`src/rtl/uart_reg_bridge.sv`:
```
`timescale 1ns/1ps
`default_nettype none
// ============================================================================
// Module   : uart_reg_bridge
// Purpose  : Command responder between a UART receiver/transmitter pair and a
//            simple register bus. Decodes 'W' addr data and 'R' addr frames,
//            issues one register strobe per good frame, and replies with
//            ACK (0x06), NAK (0x15) or the read-data byte.
// Ports    : clk, rst (synchronous, active low)
//            rx_rdy / rx_data / rx_rdy_clr  - receiver byte handshake
//            tx_wr_en / tx_data / tx_busy   - transmitter byte handshake
//            reg_wr / reg_rd / reg_addr / reg_wdata / reg_rdata - register bus
//            frame_err (pulse on NAK or timeout), err_cnt (saturating count)
// Options  : UART_BRIDGE_CHECKSUM_EN - adds a trailing XOR checksum byte to
//            every request and a checksum byte after read data in the reply.
// Revision : 1.0 - initial release
// ============================================================================
module uart_reg_bridge #(
  parameter int ADDR_W      = 8,
  parameter int TIMEOUT_CYC = 100000
) (
  input  logic              clk,
  input  logic              rst,
  input  logic              rx_rdy,
  input  logic [7:0]        rx_data,
  output logic              rx_rdy_clr,
  output logic              tx_wr_en,
  output logic [7:0]        tx_data,
  input  logic              tx_busy,
  output logic              reg_wr,
  output logic              reg_rd,
  output logic [ADDR_W-1:0] reg_addr,
  output logic [7:0]        reg_wdata,
  input  logic [7:0]        reg_rdata,
  output logic              frame_err,
  output logic [7:0]        err_cnt
);

  localparam logic [2:0] S_IDLE      = 3'd0;
  localparam logic [2:0] S_GET_ADDR  = 3'd1;
  localparam logic [2:0] S_GET_DATA  = 3'd2;
  localparam logic [2:0] S_GET_CHK   = 3'd3;
  localparam logic [2:0] S_EXEC      = 3'd4;
  localparam logic [2:0] S_RD_WAIT   = 3'd5;
  localparam logic [2:0] S_SEND      = 3'd6;
  localparam logic [2:0] S_SEND_WAIT = 3'd7;

`ifdef UART_BRIDGE_CHECKSUM_EN
  localparam logic [2:0] S_BODY_DONE = S_GET_CHK;
`else
  localparam logic [2:0] S_BODY_DONE = S_EXEC;
`endif

  localparam logic [7:0] CMD_W = 8'h57;
  localparam logic [7:0] CMD_R = 8'h52;
  localparam logic [7:0] ACK   = 8'h06;
  localparam logic [7:0] NAK   = 8'h15;

  // Address-byte bits that must be zero for the address to be legal.
  localparam logic [7:0] ADDR_HI_MASK = 8'(8'hFF << ADDR_W);

  localparam int            TO_W    = $clog2(TIMEOUT_CYC + 1);
  localparam logic [TO_W-1:0] TO_LAST = TO_W'(TIMEOUT_CYC - 1);

  logic [2:0]      state;
  logic            is_read;
  logic            skip;         // blocks re-accepting the byte just cleared
  logic [TO_W-1:0] to_cnt;
  logic [7:0]      reply;
  logic            rd_pending;   // first SEND cycle of a read takes reg_rdata
  logic            nak_pending;  // raises frame_err on the first SEND cycle
  logic            wait_first;   // SEND_WAIT ignores tx_busy right after pulse
`ifdef UART_BRIDGE_CHECKSUM_EN
  logic [7:0]      chk;
  logic            chk_pending;
`endif

  logic            in_get;
  logic            accept;
  logic            addr_ok;
  logic [7:0]      send_byte;

  assign in_get    = (state == S_GET_ADDR) || (state == S_GET_DATA) ||
                     (state == S_GET_CHK);
  assign accept    = rx_rdy && !skip && ((state == S_IDLE) || in_get);
  assign addr_ok   = (rx_data & ADDR_HI_MASK) == 8'h00;
  assign send_byte = rd_pending ? reg_rdata : reply;

  always_ff @(posedge clk) begin
    if (!rst) begin
      state       <= S_IDLE;
      is_read     <= 1'b0;
      skip        <= 1'b0;
      to_cnt      <= '0;
      reply       <= 8'h00;
      rd_pending  <= 1'b0;
      nak_pending <= 1'b0;
      wait_first  <= 1'b0;
      rx_rdy_clr  <= 1'b0;
      tx_wr_en    <= 1'b0;
      tx_data     <= 8'h00;
      reg_wr      <= 1'b0;
      reg_rd      <= 1'b0;
      reg_addr    <= '0;
      reg_wdata   <= 8'h00;
      frame_err   <= 1'b0;
`ifdef UART_BRIDGE_CHECKSUM_EN
      chk         <= 8'h00;
      chk_pending <= 1'b0;
`endif
    end else begin
      rx_rdy_clr <= accept;
      skip       <= accept;
      tx_wr_en   <= 1'b0;
      reg_wr     <= 1'b0;
      reg_rd     <= 1'b0;
      frame_err  <= 1'b0;

      // Inter-byte timeout: only counts while a frame is partly received.
      if (in_get && !accept) begin
        if (to_cnt == TO_LAST) begin
          to_cnt    <= '0;
          state     <= S_IDLE;
          frame_err <= 1'b1;
        end else begin
          to_cnt <= to_cnt + 1'b1;
        end
      end else begin
        to_cnt <= '0;
      end

      case (state)
        S_IDLE: begin
          if (accept) begin
`ifdef UART_BRIDGE_CHECKSUM_EN
            chk <= rx_data;
`endif
            if (rx_data == CMD_W) begin
              is_read <= 1'b0;
              state   <= S_GET_ADDR;
            end else if (rx_data == CMD_R) begin
              is_read <= 1'b1;
              state   <= S_GET_ADDR;
            end else begin
              reply       <= NAK;
              nak_pending <= 1'b1;
              state       <= S_SEND;
            end
          end
        end
        S_GET_ADDR: begin
          if (accept) begin
`ifdef UART_BRIDGE_CHECKSUM_EN
            chk <= chk ^ rx_data;
`endif
            if (!addr_ok) begin
              reply       <= NAK;
              nak_pending <= 1'b1;
              state       <= S_SEND;
            end else begin
              reg_addr <= rx_data[ADDR_W-1:0];
              state    <= is_read ? S_BODY_DONE : S_GET_DATA;
            end
          end
        end
        S_GET_DATA: begin
          if (accept) begin
`ifdef UART_BRIDGE_CHECKSUM_EN
            chk <= chk ^ rx_data;
`endif
            reg_wdata <= rx_data;
            state     <= S_BODY_DONE;
          end
        end
`ifdef UART_BRIDGE_CHECKSUM_EN
        S_GET_CHK: begin
          if (accept) begin
            if (rx_data == chk) begin
              state <= S_EXEC;
            end else begin
              reply       <= NAK;
              nak_pending <= 1'b1;
              state       <= S_SEND;
            end
          end
        end
`endif
        S_EXEC: begin
          if (is_read) begin
            reg_rd <= 1'b1;
            state  <= S_RD_WAIT;
          end else begin
            reg_wr <= 1'b1;
            reply  <= ACK;
            state  <= S_SEND;
          end
        end
        S_RD_WAIT: begin
          // reg_rdata becomes valid during the following (SEND) cycle.
          rd_pending <= 1'b1;
          state      <= S_SEND;
        end
        S_SEND: begin
          if (rd_pending) begin
            // Latch read data once so a stalled send still has it.
            reply      <= reg_rdata;
            rd_pending <= 1'b0;
`ifdef UART_BRIDGE_CHECKSUM_EN
            chk         <= chk ^ reg_rdata;
            chk_pending <= 1'b1;
`endif
          end
          if (nak_pending) begin
            frame_err   <= 1'b1;
            nak_pending <= 1'b0;
          end
          if (!tx_busy) begin
            tx_wr_en   <= 1'b1;
            tx_data    <= send_byte;
            wait_first <= 1'b1;
            state      <= S_SEND_WAIT;
          end
        end
        S_SEND_WAIT: begin
          if (wait_first) begin
            wait_first <= 1'b0;
          end else if (!tx_busy) begin
`ifdef UART_BRIDGE_CHECKSUM_EN
            if (chk_pending) begin
              reply       <= chk;
              chk_pending <= 1'b0;
              state       <= S_SEND;
            end else begin
              state <= S_IDLE;
            end
`else
            state <= S_IDLE;
`endif
          end
        end
        default: state <= S_IDLE;
      endcase
    end
  end

  always_ff @(posedge clk) begin
    if (!rst) begin
      err_cnt <= 8'h00;
    end else if (frame_err && (err_cnt != 8'hFF)) begin
      err_cnt <= err_cnt + 8'h01;
    end
  end

endmodule
`default_nettype wire

```
`config.mk`:
```
export PLATFORM = asap7
export DESIGN_NAME = uart_reg_bridge
export DESIGN_NICKNAME = d
export VERILOG_FILES = /design/src/rtl/uart_reg_bridge.sv
export SDC_FILE = /design/constraint.sdc
export NUM_CORES = 1
export LEC_CHECK = 0
export BUFFER_PORTS_ARGS = -buffer_cell BUFx2_ASAP7_75t_R
export CAP_MARGIN = 10
export CORE_ASPECT_RATIO = 1.2
export CORE_UTILIZATION = 40
export CORNER = BC
export CTS_CLUSTER_SIZE = 20
export DETAILED_ROUTE_END_ITERATION = 7
export HOLD_SLACK_MARGIN = 10.0
export PLACE_DENSITY = 0.7
export SLEW_MARGIN = 40
export SYNTH_ARGS = -nofsm -noshare
export SYNTH_HDL_FRONTEND = slang
export SYNTH_SLANG_ARGS = --single-unit
```
`constraint.sdc`:
```
# times in ps, capacitances in fF
create_clock -name clk -period 500 [get_ports clk]
set_input_delay 25 -clock clk [delete_from_list [all_inputs] [get_ports clk]]
set_output_delay 25 -clock clk [all_outputs]
set_load 2 [all_outputs]
```
# --- Word-level counts from Yosys, hierarchy flattened ---
# Index checks and enable logic that the tools add are counted.
word_totals:
  output_inout_bits: 37
  wordCells: 97
  inputBits: 20
  regBits: 69
classes:
  add_sub_neg: 2
  n_reduce_logical: 25
  mux: 35
  bitwise_logic: 3
  n_eq_ne: 16
ops:
  columns: ["op", "n"]
  rows:
  - ["8-bit 2-to-1 mux", 5]
  - ["3-bit 2-to-1 mux", 11]
  - ["8-bit one-hot mux with 3 select lines", 1]
  - ["3-bit one-hot mux with 7 select lines", 1]
  - ["17-bit by 1-bit adder with 17-bit output (second input constant)", 1]
  - ["17-bit == test (second input constant)", 1]
  - ["8-bit by 7-bit == test with 1-bit output (second input constant)", 2]
  - ["1-bit 2-to-1 mux", 13]
  - ["3-bit == test (second input constant)", 4]
  - ["2-bit AND reduction", 6]
  - ["2-bit inequality test (second input constant)", 5]
  - ["8-bit by 1-bit adder with 8-bit output (second input constant)", 1]
  - ["8-bit inequality test (second input constant)", 1]
  - ["2-bit nonzero test", 4]
  - ["3-bit by 2-bit == test with 1-bit output (second input constant)", 2]
  - ["1-bit one-hot mux with 2 select lines", 3]
  - ["5-bit AND reduction", 1]
  - ["1-bit logical AND", 4]
  - ["4-bit AND reduction", 1]
  - ["3-bit by 1-bit == test with 1-bit output (second input constant)", 1]
  - ["3-bit zero test", 1]
  - ["1-bit logical OR", 3]
  - ["1-bit inverter", 3]
  - ["3-bit AND reduction", 1]
  - ["other kinds (4)", 5]

# --- Longest topological paths before layout ---
# Gate-level depths: netlist (run 1).
logic_depth:
  ltp_word: 11
  ltp_mapped: 7
  ltp_nobuf: 5

# --- Least setup slack after synthesis (run 1) ---
# OpenSTA, ideal clock, no wires.
synth_timing:
  path_type: "register to register"
  start: "register to_cnt[0]"
  end: "register to_cnt[16]"
  n_path_buf: 0
  path_stages_with_launch: 6
  t_required_ps: 485.0
  period_less_slack_ps: 215.5
  setup_time_ps: 15.0
  path_slack_ps: 284.5
  arrival_time_ps: 200.5
  cell_sequence: "DFFHQNx1 -> OR4x2 -> OR4x2 -> OR5x1 -> XOR2x2 -> AND2x2"
synth_between:
  elab_chain_cells: 2
  elab_cells_between_ends: 3
  cone_classes: "1 x add/sub; 1 x eq/ne; 1 x reduce/logical"
synth_rtl:
  columns: ["item", "line", "rtl"]
  rows:
  - ["start: declaration", "68", "logic [TO_W-1:0] to_cnt;"]
  - ["start signal: assignment", "126", "to_cnt <= to_cnt + 1'b1;"]
  - ["branches (longest 2 deep; another with 17-bit by 1-bit adder with 17-bit output)", null, null]
# Several ways; the timed one is not identified.
# A chain may end at the register's enable or synchronous reset.

# --- Worst setup path in the final report (run 1) ---
layout_timing:
  start: "register state[0]"
  end: "register state[2]"
layout_between:
  elab_chain_cells: 11
  elab_cells_between_ends: 22
  cone_classes: "7 x eq/ne; 8 x mux; 7 x reduce/logical"
layout_rtl:
  columns: ["item", "line", "rtl"]
  rows:
  - ["start: declaration", "65", "logic [2:0] state;"]
  - ["start signal: assignment", "162", "state <= is_read ? S_BODY_DONE : S_GET_DATA;"]
  - ["3-bit by 1-bit == test with 1-bit output / 3-bit by 2-bit == test with 1-bit output (equally long branches)", "83, 132", null]
  - ["1-bit logical OR (2 in series)", "83", "assign in_get = (state == S_GET_ADDR) || (state == S_GET_DATA) ||"]
  - ["1-bit logical OR", "85", "assign accept = rx_rdy && !skip && ((state == S_IDLE) || in_get);"]
  - ["1-bit logical AND", "85", null]
  - ["1-bit zero test", "120", "if (in_get && !accept) begin"]
  - ["1-bit logical AND", "120", null]
  - ["3-bit 2-to-1 mux", "120", null]
  - ["3-bit 2-to-1 mux", "227", "end else if (!tx_busy) begin"]
  - ["3-bit 2-to-1 mux", "225", "if (wait_first) begin"]
  - ["3-bit one-hot mux with 7 select lines *", "132", "case (state)"]
# Every way passes the cells marked *; elsewhere a longest branch is shown, timed or not.

==> run summary, run 1 <==
status: finished clean
worst min path class: input pin to flop
fin crit period: 253 ps
Avg Cell Area, Syn: 0.128 um^2
first-pass GRT wire length: 1.40 mm
PwrDens: 8740 nW/um^2
DRC: 0
Die Footprint: 165 um^2
Synth area leaders: DFFHQNx1 (43%), NAND2x1 (8.4%), OA211x2 (6.9%)
I/O Pins: 57
Clk pwr share: 27.2%
CP top delay family: flip-flops
post-cts sizing count: 0
setup violators final: 0
total clock sinks: 69
Routed wire per std cell: 1.57 um
All-Layer GR Usage: 6.44%
Tcrit/Tclk final: 50.5%
share of layout cells above drive strength 1: 40.0%
headroom to the max-slew limit: 56.4%
post-DP HPWL: 593 um
max cap viols: 0
CTS tree: built
Worst-Margin Slew: 139 ps
Synth Net Count: 386
Critical Path Start: state[0]
Finished Cell Area: 54.7 um^2
FF+latch count, synth: 69
setup bufs post-CTS: 0
switching power total: 0.135 mW
initial core utilization: 41.2%
CP bufs+invs: 2
GPL Wtd Cong: 0.510
post-route ant nets: 0
CTS Buffer Depth: 2
vias after detailed routing: 3251
synthesis-to-finish area growth: 16.3%
CP arrival: 291 ps
Gate power share: 21.3%
CP Capture Type: flop
Final Skew: 2.75 ps
vias per cell: 6.26
overflow left after global routing: 0
core footprint: 114 um^2
switching share of power: 28.3%
Seq/Total Area, Yosys: 42.8%
type of the worst setup path: flop to flop
maximum clock frequency: 3960 MHz
Synth top area share: 42.8%
CP Max Fanout: 17
# hold bufs at CTS: 13
min-delay src: rx_data[7]
cell internal pwr: 0.342 mW
port bufs: 56
Unique masters post-synth: 34
maximum VDD drop: 2430 uV
Static Leak: 34.1 nW
fillcell total: 602
Hold Vio Cnt, Final: 0
commonest non-fill, non-tap cell in the layout: BUFx2
Row Count: 43
die width: 11.9 um
# diodes: 0
setup TNS: 0 ps
slowest CP cell: DFFHQNx1
Worst-Skew Late Latency: 46 ps
clk root buf: BUFx4
WP data required: 538 ps
crit-path cells: INVx1 -> OR3x1 -> OA211x2 -> INVx1 -> OA21x2
final WL: 817 um
RSZ-0062 raised after global routing: no
reg-to-reg startpoint: state[0]
H-tree depth: 3
Iter 0 DRT Violations: 91
largest net degree at the start of global routing: 50
synthesized area: 47.0 um^2
post-synth top area cell: DFFHQNx1
Slowest Stage Delay on Critical Path: 73 ps
post-synthesis cell count: 366
clock-pin slew on the worst setup and hold paths: 16 ps
Synthesis Warnings: 1
Worst path most repeated cell: INVx1
via count of the first global-routing pass: 3197
router iterations before antenna repair: 4
die height: 13.9 um
Seq pwr share: 51.5%
Slew Viols, Final: 0
crit path launch type: flop
most frequent cells in the layout: BUFx2 (72), DFFHQNx1 (69), INVx1 (55)
Final #Nets: 449
placed cell areas: 52.3 um^2
number of CTS-inserted buffers: 9
==> sequential cells by signal, indices dropped and copies added (netlist names) <==
signal / flops
state: 3
tx_wr_en: 1
err_cnt: 8
rd_pending: 1
to_cnt: 17
reg_wdata: 8
reg_wr: 1
frame_err: 1
wait_first: 1
reg_rd: 1
skip: 1
is_read: 1
tx_data: 8
nak_pending: 1
reply: 8
reg_addr: 8
==> Yosys cell counts, drive strengths merged <==
master / instances
AND2: 22
AND3: 24
AND4: 6
AND5: 4
AO21: 9
AO211: 1
AO22: 1
AO221: 1
AO31: 1
AO32: 3
AOI21: 4
AOI211: 4
BUF: 17
DFFHQN: 69
INV: 55
NAND2: 45
NAND3: 2
NOR2: 6
OA21: 13
OA211: 28
OAI21: 6
OAI22: 1
OR2: 12
OR3: 15
OR4: 7
OR5: 3
XNOR2: 4
XOR2: 3
==> final timing paths <==
path                                     end  slack, ps  cells after the start
worst max-delay path                state[2]        247                      5
worst min register to register    err_cnt[7]         39                      1
worst max register to register      state[2]        247                      5
worst min-delay path            reg_wdata[7]         13                      3
==> layer usage <==
layer	vias to the layer above	share of wire [%]	GRT usage, %	wire length (um)
M3	136	48	12.4	391
M7	-	0	0	0
M4	39	8.1	2.16	66
M2	1718	39	13.9	320
M6	0	0	0	0
M1	1358	-	-	-
M5	0	4.7	3.19	38
==> stage by stage <==
stage / setup slack, ps / std cells / util (%) / total power, mW / hold WS, ps
final: 247 / 519 / 47.9 / 0.478 / 13.1
after global placement: 248 / 491 / 45.8 / 0.352 / 39.5
after floorplan: 284 / 366 / - / 0.336 / 36.1
after CTS: 248 / 519 / 47.9 / 0.480 / 12.4
after global routing: 237 / 519 / 47.9 / 0.492 / 11.2
after detailed placement: 245 / 491 / 45.8 / 0.352 / 39.4
==> kinds of logic (layout without fill, tap and decap cells) <==
family	count (synthesis)	after routing	share of synthesized area, %
DFF	69	69	42.8
buffers and inverters	72	139	7.91
and+or+nand+nor	146	146	28.8
AOI/OAI and AO/OA	72	72	18.1
xor gates and xnor gates	7	7	2.39
==> final cells by class <==
cell class / count / area [um^2] / share of cell area [%]
clock buffer: 14 / 1.37 / 2.51
clock inverter: 1 / 0.0729 / 0.133
inverter: 55 / 2.41 / 4.40
multi-input combinational: 225 / 23.2 / 42.4
sequential: 69 / 20.1 / 36.8
tap: 86 / 2.51 / 4.59
timing repair buffer: 69 / 5.03 / 9.20
==> worst min-delay path, delay by kind of cell <==
family | cells | cell delay, ps
compound gates | 1 | 21
buf+inv | 2 | 24
==> power groups by stage <==
stage | sequential (mW) | combinational [mW] | clock (mW)
after floorplan | 0.246 | 0.0894 | 0
after global placement | 0.253 | 0.0986 | 0
after detailed placement | 0.253 | 0.0990 | 0
after CTS | 0.246 | 0.102 | 0.132
after global routing | 0.247 | 0.107 | 0.138
final | 0.246 | 0.102 | 0.130
(Power assumes the default switching activity.)
==> inputs of run 2 (changes only) <==
- ABC_AREA: not set -> 1
- PLACE_DENSITY: 0.7 -> 0.72
- clock period: 500 -> 200 ps (I/O delays scaled with it)
==> run 2 against run 1 <==
  * Combinational power rose to 3.9 times the previous value
  * Maximum frequency up 31%
  * Sequential share of layout area shrank 6.2 points
  * Via count increased by 10%
  * Largest cell class unchanged
==> run summary, run 2 <==
# diodes: 0
Top FF cell, synth: DFFHQNx1
clock-pin slew on the worst setup and hold paths: 16 ps
type of the worst setup path: flop to flop
maximum clock frequency: 5170 MHz
CTS tree: built
max FFs per register: 17
die height: 14.5 um
Hold Vio Cnt, Final: 0
top cells by count, synth: INVx1 (75), DFFHQNx1 (69), NAND2x1 (39)
Synth area leaders: DFFHQNx1 (38%), NAND2x1 (6.5%), INVx1 (6.3%)
final WL: 905 um
initial core utilization: 40.5%
worst min path class: input pin to flop
Static Leak: 42.8 nW
All-Layer GR Usage: 6.45%
DRC: 0
CP Capture Type: flop
pre-CTS WS: -2.01 ps
simple-gate area share of the yosys netlist: 30.8%
share of layout cells above drive strength 1: 48.2%
GPL Wtd Cong: 0.546
fin crit period: 194 ps
crit path launch type: flop
Tcrit/Tclk final: 96.8%
number of CTS-inserted buffers: 9
Synth Net Count: 428
PnR worst setup slack: 6.49 ps
synthesis-to-finish area growth: 25.4%
vias after detailed routing: 3581
max cap viols: 0
I/O Pins: 57
RSZ-0062 raised after global routing: no
total clock sinks: 69
fillcell total: 662
Routed wire per std cell: 1.43 um
Avg Cell Area, Syn: 0.129 um^2
CP Max Fanout: 15
die width: 12.5 um
H-tree depth: 3
Most flops, register: to_cnt
Worst-Margin Slew: 88.0 ps
post-synthesis xor/xnor area fraction: 1.86%
port bufs: 56
CTS Buffer Depth: 2
post-synth top area cell: DFFHQNx1
Synth top area share: 38.3%
router iterations before antenna repair: 2
setup violators final: 0
overflow left after global routing: 0
core footprint: 129 um^2
Post-synth ARST share: 0%
Slew Viols, Final: 0
Overall Power: 1.40 mW
commonest non-fill, non-tap cell in the layout: BUFx2
Compound-Gate Fraction of Synth Area: 18.5%
PwrDens: 21300 nW/um^2
Iter 0 DRT Violations: 34
largest family of logic cells by synthesized area: simple AND/OR/NAND/NOR gates
FF+latch count, synth: 69
via count of the first global-routing pass: 3666
top-count cell post-synth: INVx1
headroom to the max-slew limit: 72.5%
Adder-Cell Fraction of Synth Area: 0%
Final #Nets: 559
Synthesis Warnings: 1
FF+latch area: 20.1 um^2
post-layout util: 50.9%
post-route ant nets: 0
status: finished clean
Worst-Skew Late Latency: 46 ps
largest net degree at the start of global routing: 33
maximum VDD drop: 7470 uV
WP data required: 237 ps
Seq/Total Area, Yosys: 38.3%
Multi-input gate area: 27.0 um^2
post-DP HPWL: 666 um
CP arrival: 231 ps
Row Count: 46
post-synthesis cell count: 408
setup TNS: 0 ps
Die Footprint: 181 um^2
most frequent cells in the layout: BUFx2 (104), INVx1 (75), DFFHQNx1 (67)
synthesized area: 52.5 um^2
Final Skew: 2.66 ps
first-pass GRT wire length: 1.54 mm
clk root buf: BUFx4
Unique masters post-synth: 35
vias per cell: 5.65
-- run 2: changes by cell type after synthesis, moves of 7 or more --
cell,before,now
AND2x2,22,13
AND3x1,23,14
AND3x4,0,12
AO21x1,9,23
AOI21x1,4,12
INVx1,55,75
NAND2x2,0,7
NOR2x1,6,30
NOR2x2,0,12
OA211x2,28,20
OA21x2,13,26
OR2x2,10,0
OR3x1,13,0
-- run 2: path summary, 6_finish.rpt --
| kind | startpoint | endpoint | slack (ps) | cells after the start |
|---|---|---|---|---|
| max | to_cnt[2] | to_cnt[16] | 6 | 8 |
| min | reg_rdata[7] | reply[7] | 13 | 6 |
| max reg2reg | to_cnt[2] | to_cnt[16] | 6 | 8 |
| min reg2reg | reply[2] | reply[2] | 38 | 1 |
-- run 2: cells by family (layout without fill, tap and decap cells) --
logic type,after synthesis,after routing
and+or+nand+nor,143,143
DFF,69,69
xor gates and xnor gates,6,6
AOI/OAI and AO/OA,91,92
buffers and inverters,99,232
-- run 2: through the flow --
| step | cells | cell area [um^2] | hold slack, ps |
|---|---|---|---|
| after detailed placement | 569 | 60.3 | 29.8 |
| final | 634 | 65.8 | 13.4 |
| after floorplan | 408 | 52.5 | 15.6 |
| after CTS | 629 | 65.4 | 10.2 |
| after global placement | 569 | 60.3 | 29.7 |
| after global routing | 634 | 65.8 | 12.6 |
-- run 2: critical path, stage by stage, from the launching register on --
cell and delay [ps]:
DFFHQNx1 49, NOR2x2 17, NAND2x2 16, INVx1 9, AND3x1 14, NAND2x1 12, AND3x4 33, INVx1 19
AOI21x1 12
-- run 2: repair_timing --
item / in CTS / in global routing
gates resized for setup: 0 / 2
setup buffers: 2 / 1
endpoints found under the hold margin: 40 / 3
setup endpoints to repair: 1 / 14
gates cloned: 0 / 1
hold buffers: 44 / 3
pin swaps: 1 / 1
-- run 2: area by class of cell --
cell class	count	share of cell area, %
clock buffers	14	2.57
inverters	84	6.18
multi-input cells	241	41.0
flip-flops and latches	69	30.6
well taps	92	4.08
repair buffers	134	15.6
-- run 2: power by group --
part           total [mW]  internal [mW]  switching [mW]
registers           0.625          0.595          0.0307
logic               0.393          0.191           0.201
clock network       0.381          0.205           0.177
total                1.40          0.990           0.409
-- run 2: layer usage --
metal | global-route usage [%] | up-vias | routed length, um | part of all wire, %
M7 | 0 | - | 0 | 0
M6 | 0 | 0 | 0 | 0
M5 | 2.87 | 0 | 37 | 4.1
M1 | - | 1545 | - | -
M4 | 1.87 | 44 | 52 | 5.7
M2 | 12.5 | 1872 | 340 | 38
M3 | 13.9 | 120 | 473 | 52
==> inputs of run 3 (changes only) <==
- CORE_ASPECT_RATIO: 1.2 -> not set
==> run 3 against run 2 <==
  * First-iteration DRC count is 53% higher
  * Combinational power is 3% lower
  * Cell area fell by 2.0%
  * Hold slack worse by 1.2 ps
  * Critical endpoint is now reply[6]
  * Register-to-register slack hardly changed
  * Largest cell class unchanged
==> run summary, run 3 (same netlist as run 2, synthesis figures left out) <==
status: finished clean
CTS tree: built
share of layout cells above drive strength 1: 47.1%
CP Capture Type: flop
headroom to the max-slew limit: 68.0%
post-route ant nets: 0
placed cell areas: 59.5 um^2
slowest CP cell: DFFHQNx2
fillcell total: 623
crit path launch type: flop
Worst-Margin Slew: 102 ps
Most flops, register: to_cnt
H-tree depth: 3
CTS Buffer Depth: 2
Iter 0 DRT Violations: 52
CP top delay family: compound AO/OA/AOI/OAI gates
RR Endpoint: reply[6]
reg-to-reg startpoint: state[0]
M4 Use GR: 2.26%
All-Layer GR Usage: 6.58%
Overall Power: 1.35 mW
setup violators final: 0
Most Used Layer, Global Route: M3
DRC: 0
M3 wire length: 446 um
WP data required: 238 ps
RSZ-0062 raised after global routing: yes
CP bufs+invs: 1
crit-path cells: AND2x4 -> AO21x1 -> OA211x2 -> NAND2x2 -> INVx4 -> OA21x2 -> NOR2x2
post-layout util: 49.9%
overflow left after global routing: 0
total clock sinks: 69
PwrDens: 20900 nW/um^2
clock-pin slew on the worst setup and hold paths: 17 ps
Critical Path Start: state[0]
initial core utilization: 40.6%
M4 WL: 63 um
core footprint: 129 um^2
clk root buf: BUFx4
commonest non-fill, non-tap cell in the layout: BUFx2
max cap viols: 0
Slew Viols, Final: 0
largest net degree at the start of global routing: 38
Final Skew: 3.42 ps
fin crit period: 194 ps
router iterations before antenna repair: 3
max FFs per register: 17
post-DP HPWL: 654 um
Finished Cell Area: 64.5 um^2
Slowest Stage Delay on Critical Path: 56 ps
final WL: 915 um
WHS Endpoint: reg_wdata[1]
CP arrival: 232 ps
port bufs: 56
R2R setup slack: 6 ps
number of CTS-inserted buffers: 9
Worst-Skew Late Latency: 47 ps
maximum clock frequency: 5160 MHz
M2 usage: 13.4%
I/O Pins: 57
die width: 13.5 um
setup TNS: 0 ps
# diodes: 0
type of the worst setup path: flop to flop
via count of the first global-routing pass: 3623
DRT M2 WL: 363 um
worst min path class: input pin to flop
Tcrit/Tclk final: 96.9%
Hold Vio Cnt, Final: 0
min-delay src: rx_data[1]
CP Max Fanout: 9
die height: 13.5 um
vias after detailed routing: 3604
WHS Path Cells: 4
Routed wire per std cell: 1.49 um
first-pass GRT wire length: 1.54 mm
worst hold margin: 12.2 ps
Static Leak: 41.8 nW
M3 usage: 13.5%
Final #Nets: 548
GPL Wtd Cong: 0.582
Row Count: 42
synthesis-to-finish area growth: 22.9%
Die Footprint: 181 um^2
most frequent cells in the layout: BUFx2 (101), INVx1 (75), DFFHQNx1 (67)
R2R depth: 7
vias per cell: 5.86
maximum VDD drop: 5520 uV
run 3: cell types whose count changed in the layout (fill, tap and decap cells not counted), sizes merged:
cell	change
INV	+1
BUF	-12
run 3: worst max-delay path by stage:
stage,to,cells past startpoint,slack [ps]
floorplan,err_cnt[3],10,8
global placement,err_cnt[0],10,-0.1
detailed placement,err_cnt[0],10,-4
CTS,reply[6],7,0.4
global route,to_cnt[16],8,-2
finish,reply[6],7,6
run 3: timing repair:
item	CTS	global route
resized for setup	0	2
endpoints found under the hold margin	47	1
setup buffers	2	1
hold buffers	42	1
endpoints found under the setup margin	1	12
pin swaps	1	1
gates cloned	0	1
run 3: through the flow:
step                instances  worst slack (ps)
CTS                       612             0.363
global placement          554            -0.135
finish                    615              6.29
floorplan                 408              7.91
global route              615             -1.66
detailed placement        554             -3.88
run 3: report_power, final:
part | total (mW) | internal (mW) | switching [mW]
combinational | 0.380 | 0.182 | 0.198
sequential | 0.626 | 0.595 | 0.0308
clock | 0.345 | 0.168 | 0.177
total | 1.35 | 0.945 | 0.406
run 3: cell type report:
type	instances	area [um^2]	share of cell area, %
flip-flops and latches	69	20.1	31.2
repair buffers	123	9.37	14.5
clock inverters	1	0.0729	0.113
clock buffers	13	1.41	2.19
multi-input cells	241	27.0	41.8
inverters	84	4.07	6.31
well taps	84	2.45	3.80
run 3: tightest hold or removal path: stages:
cell and delay, ps:
BUFx2 11, BUFx2 14, BUFx2 14, OA211x2 21
run 3: per-layer routing:
layer | vias up | part of all wire, %
M5 | 0 | 4.5
M4 | 46 | 6.9
M3 | 154 | 49
M7 | - | 0
M1 | 1523 | -
M6 | 0 | 0
M2 | 1881 | 40
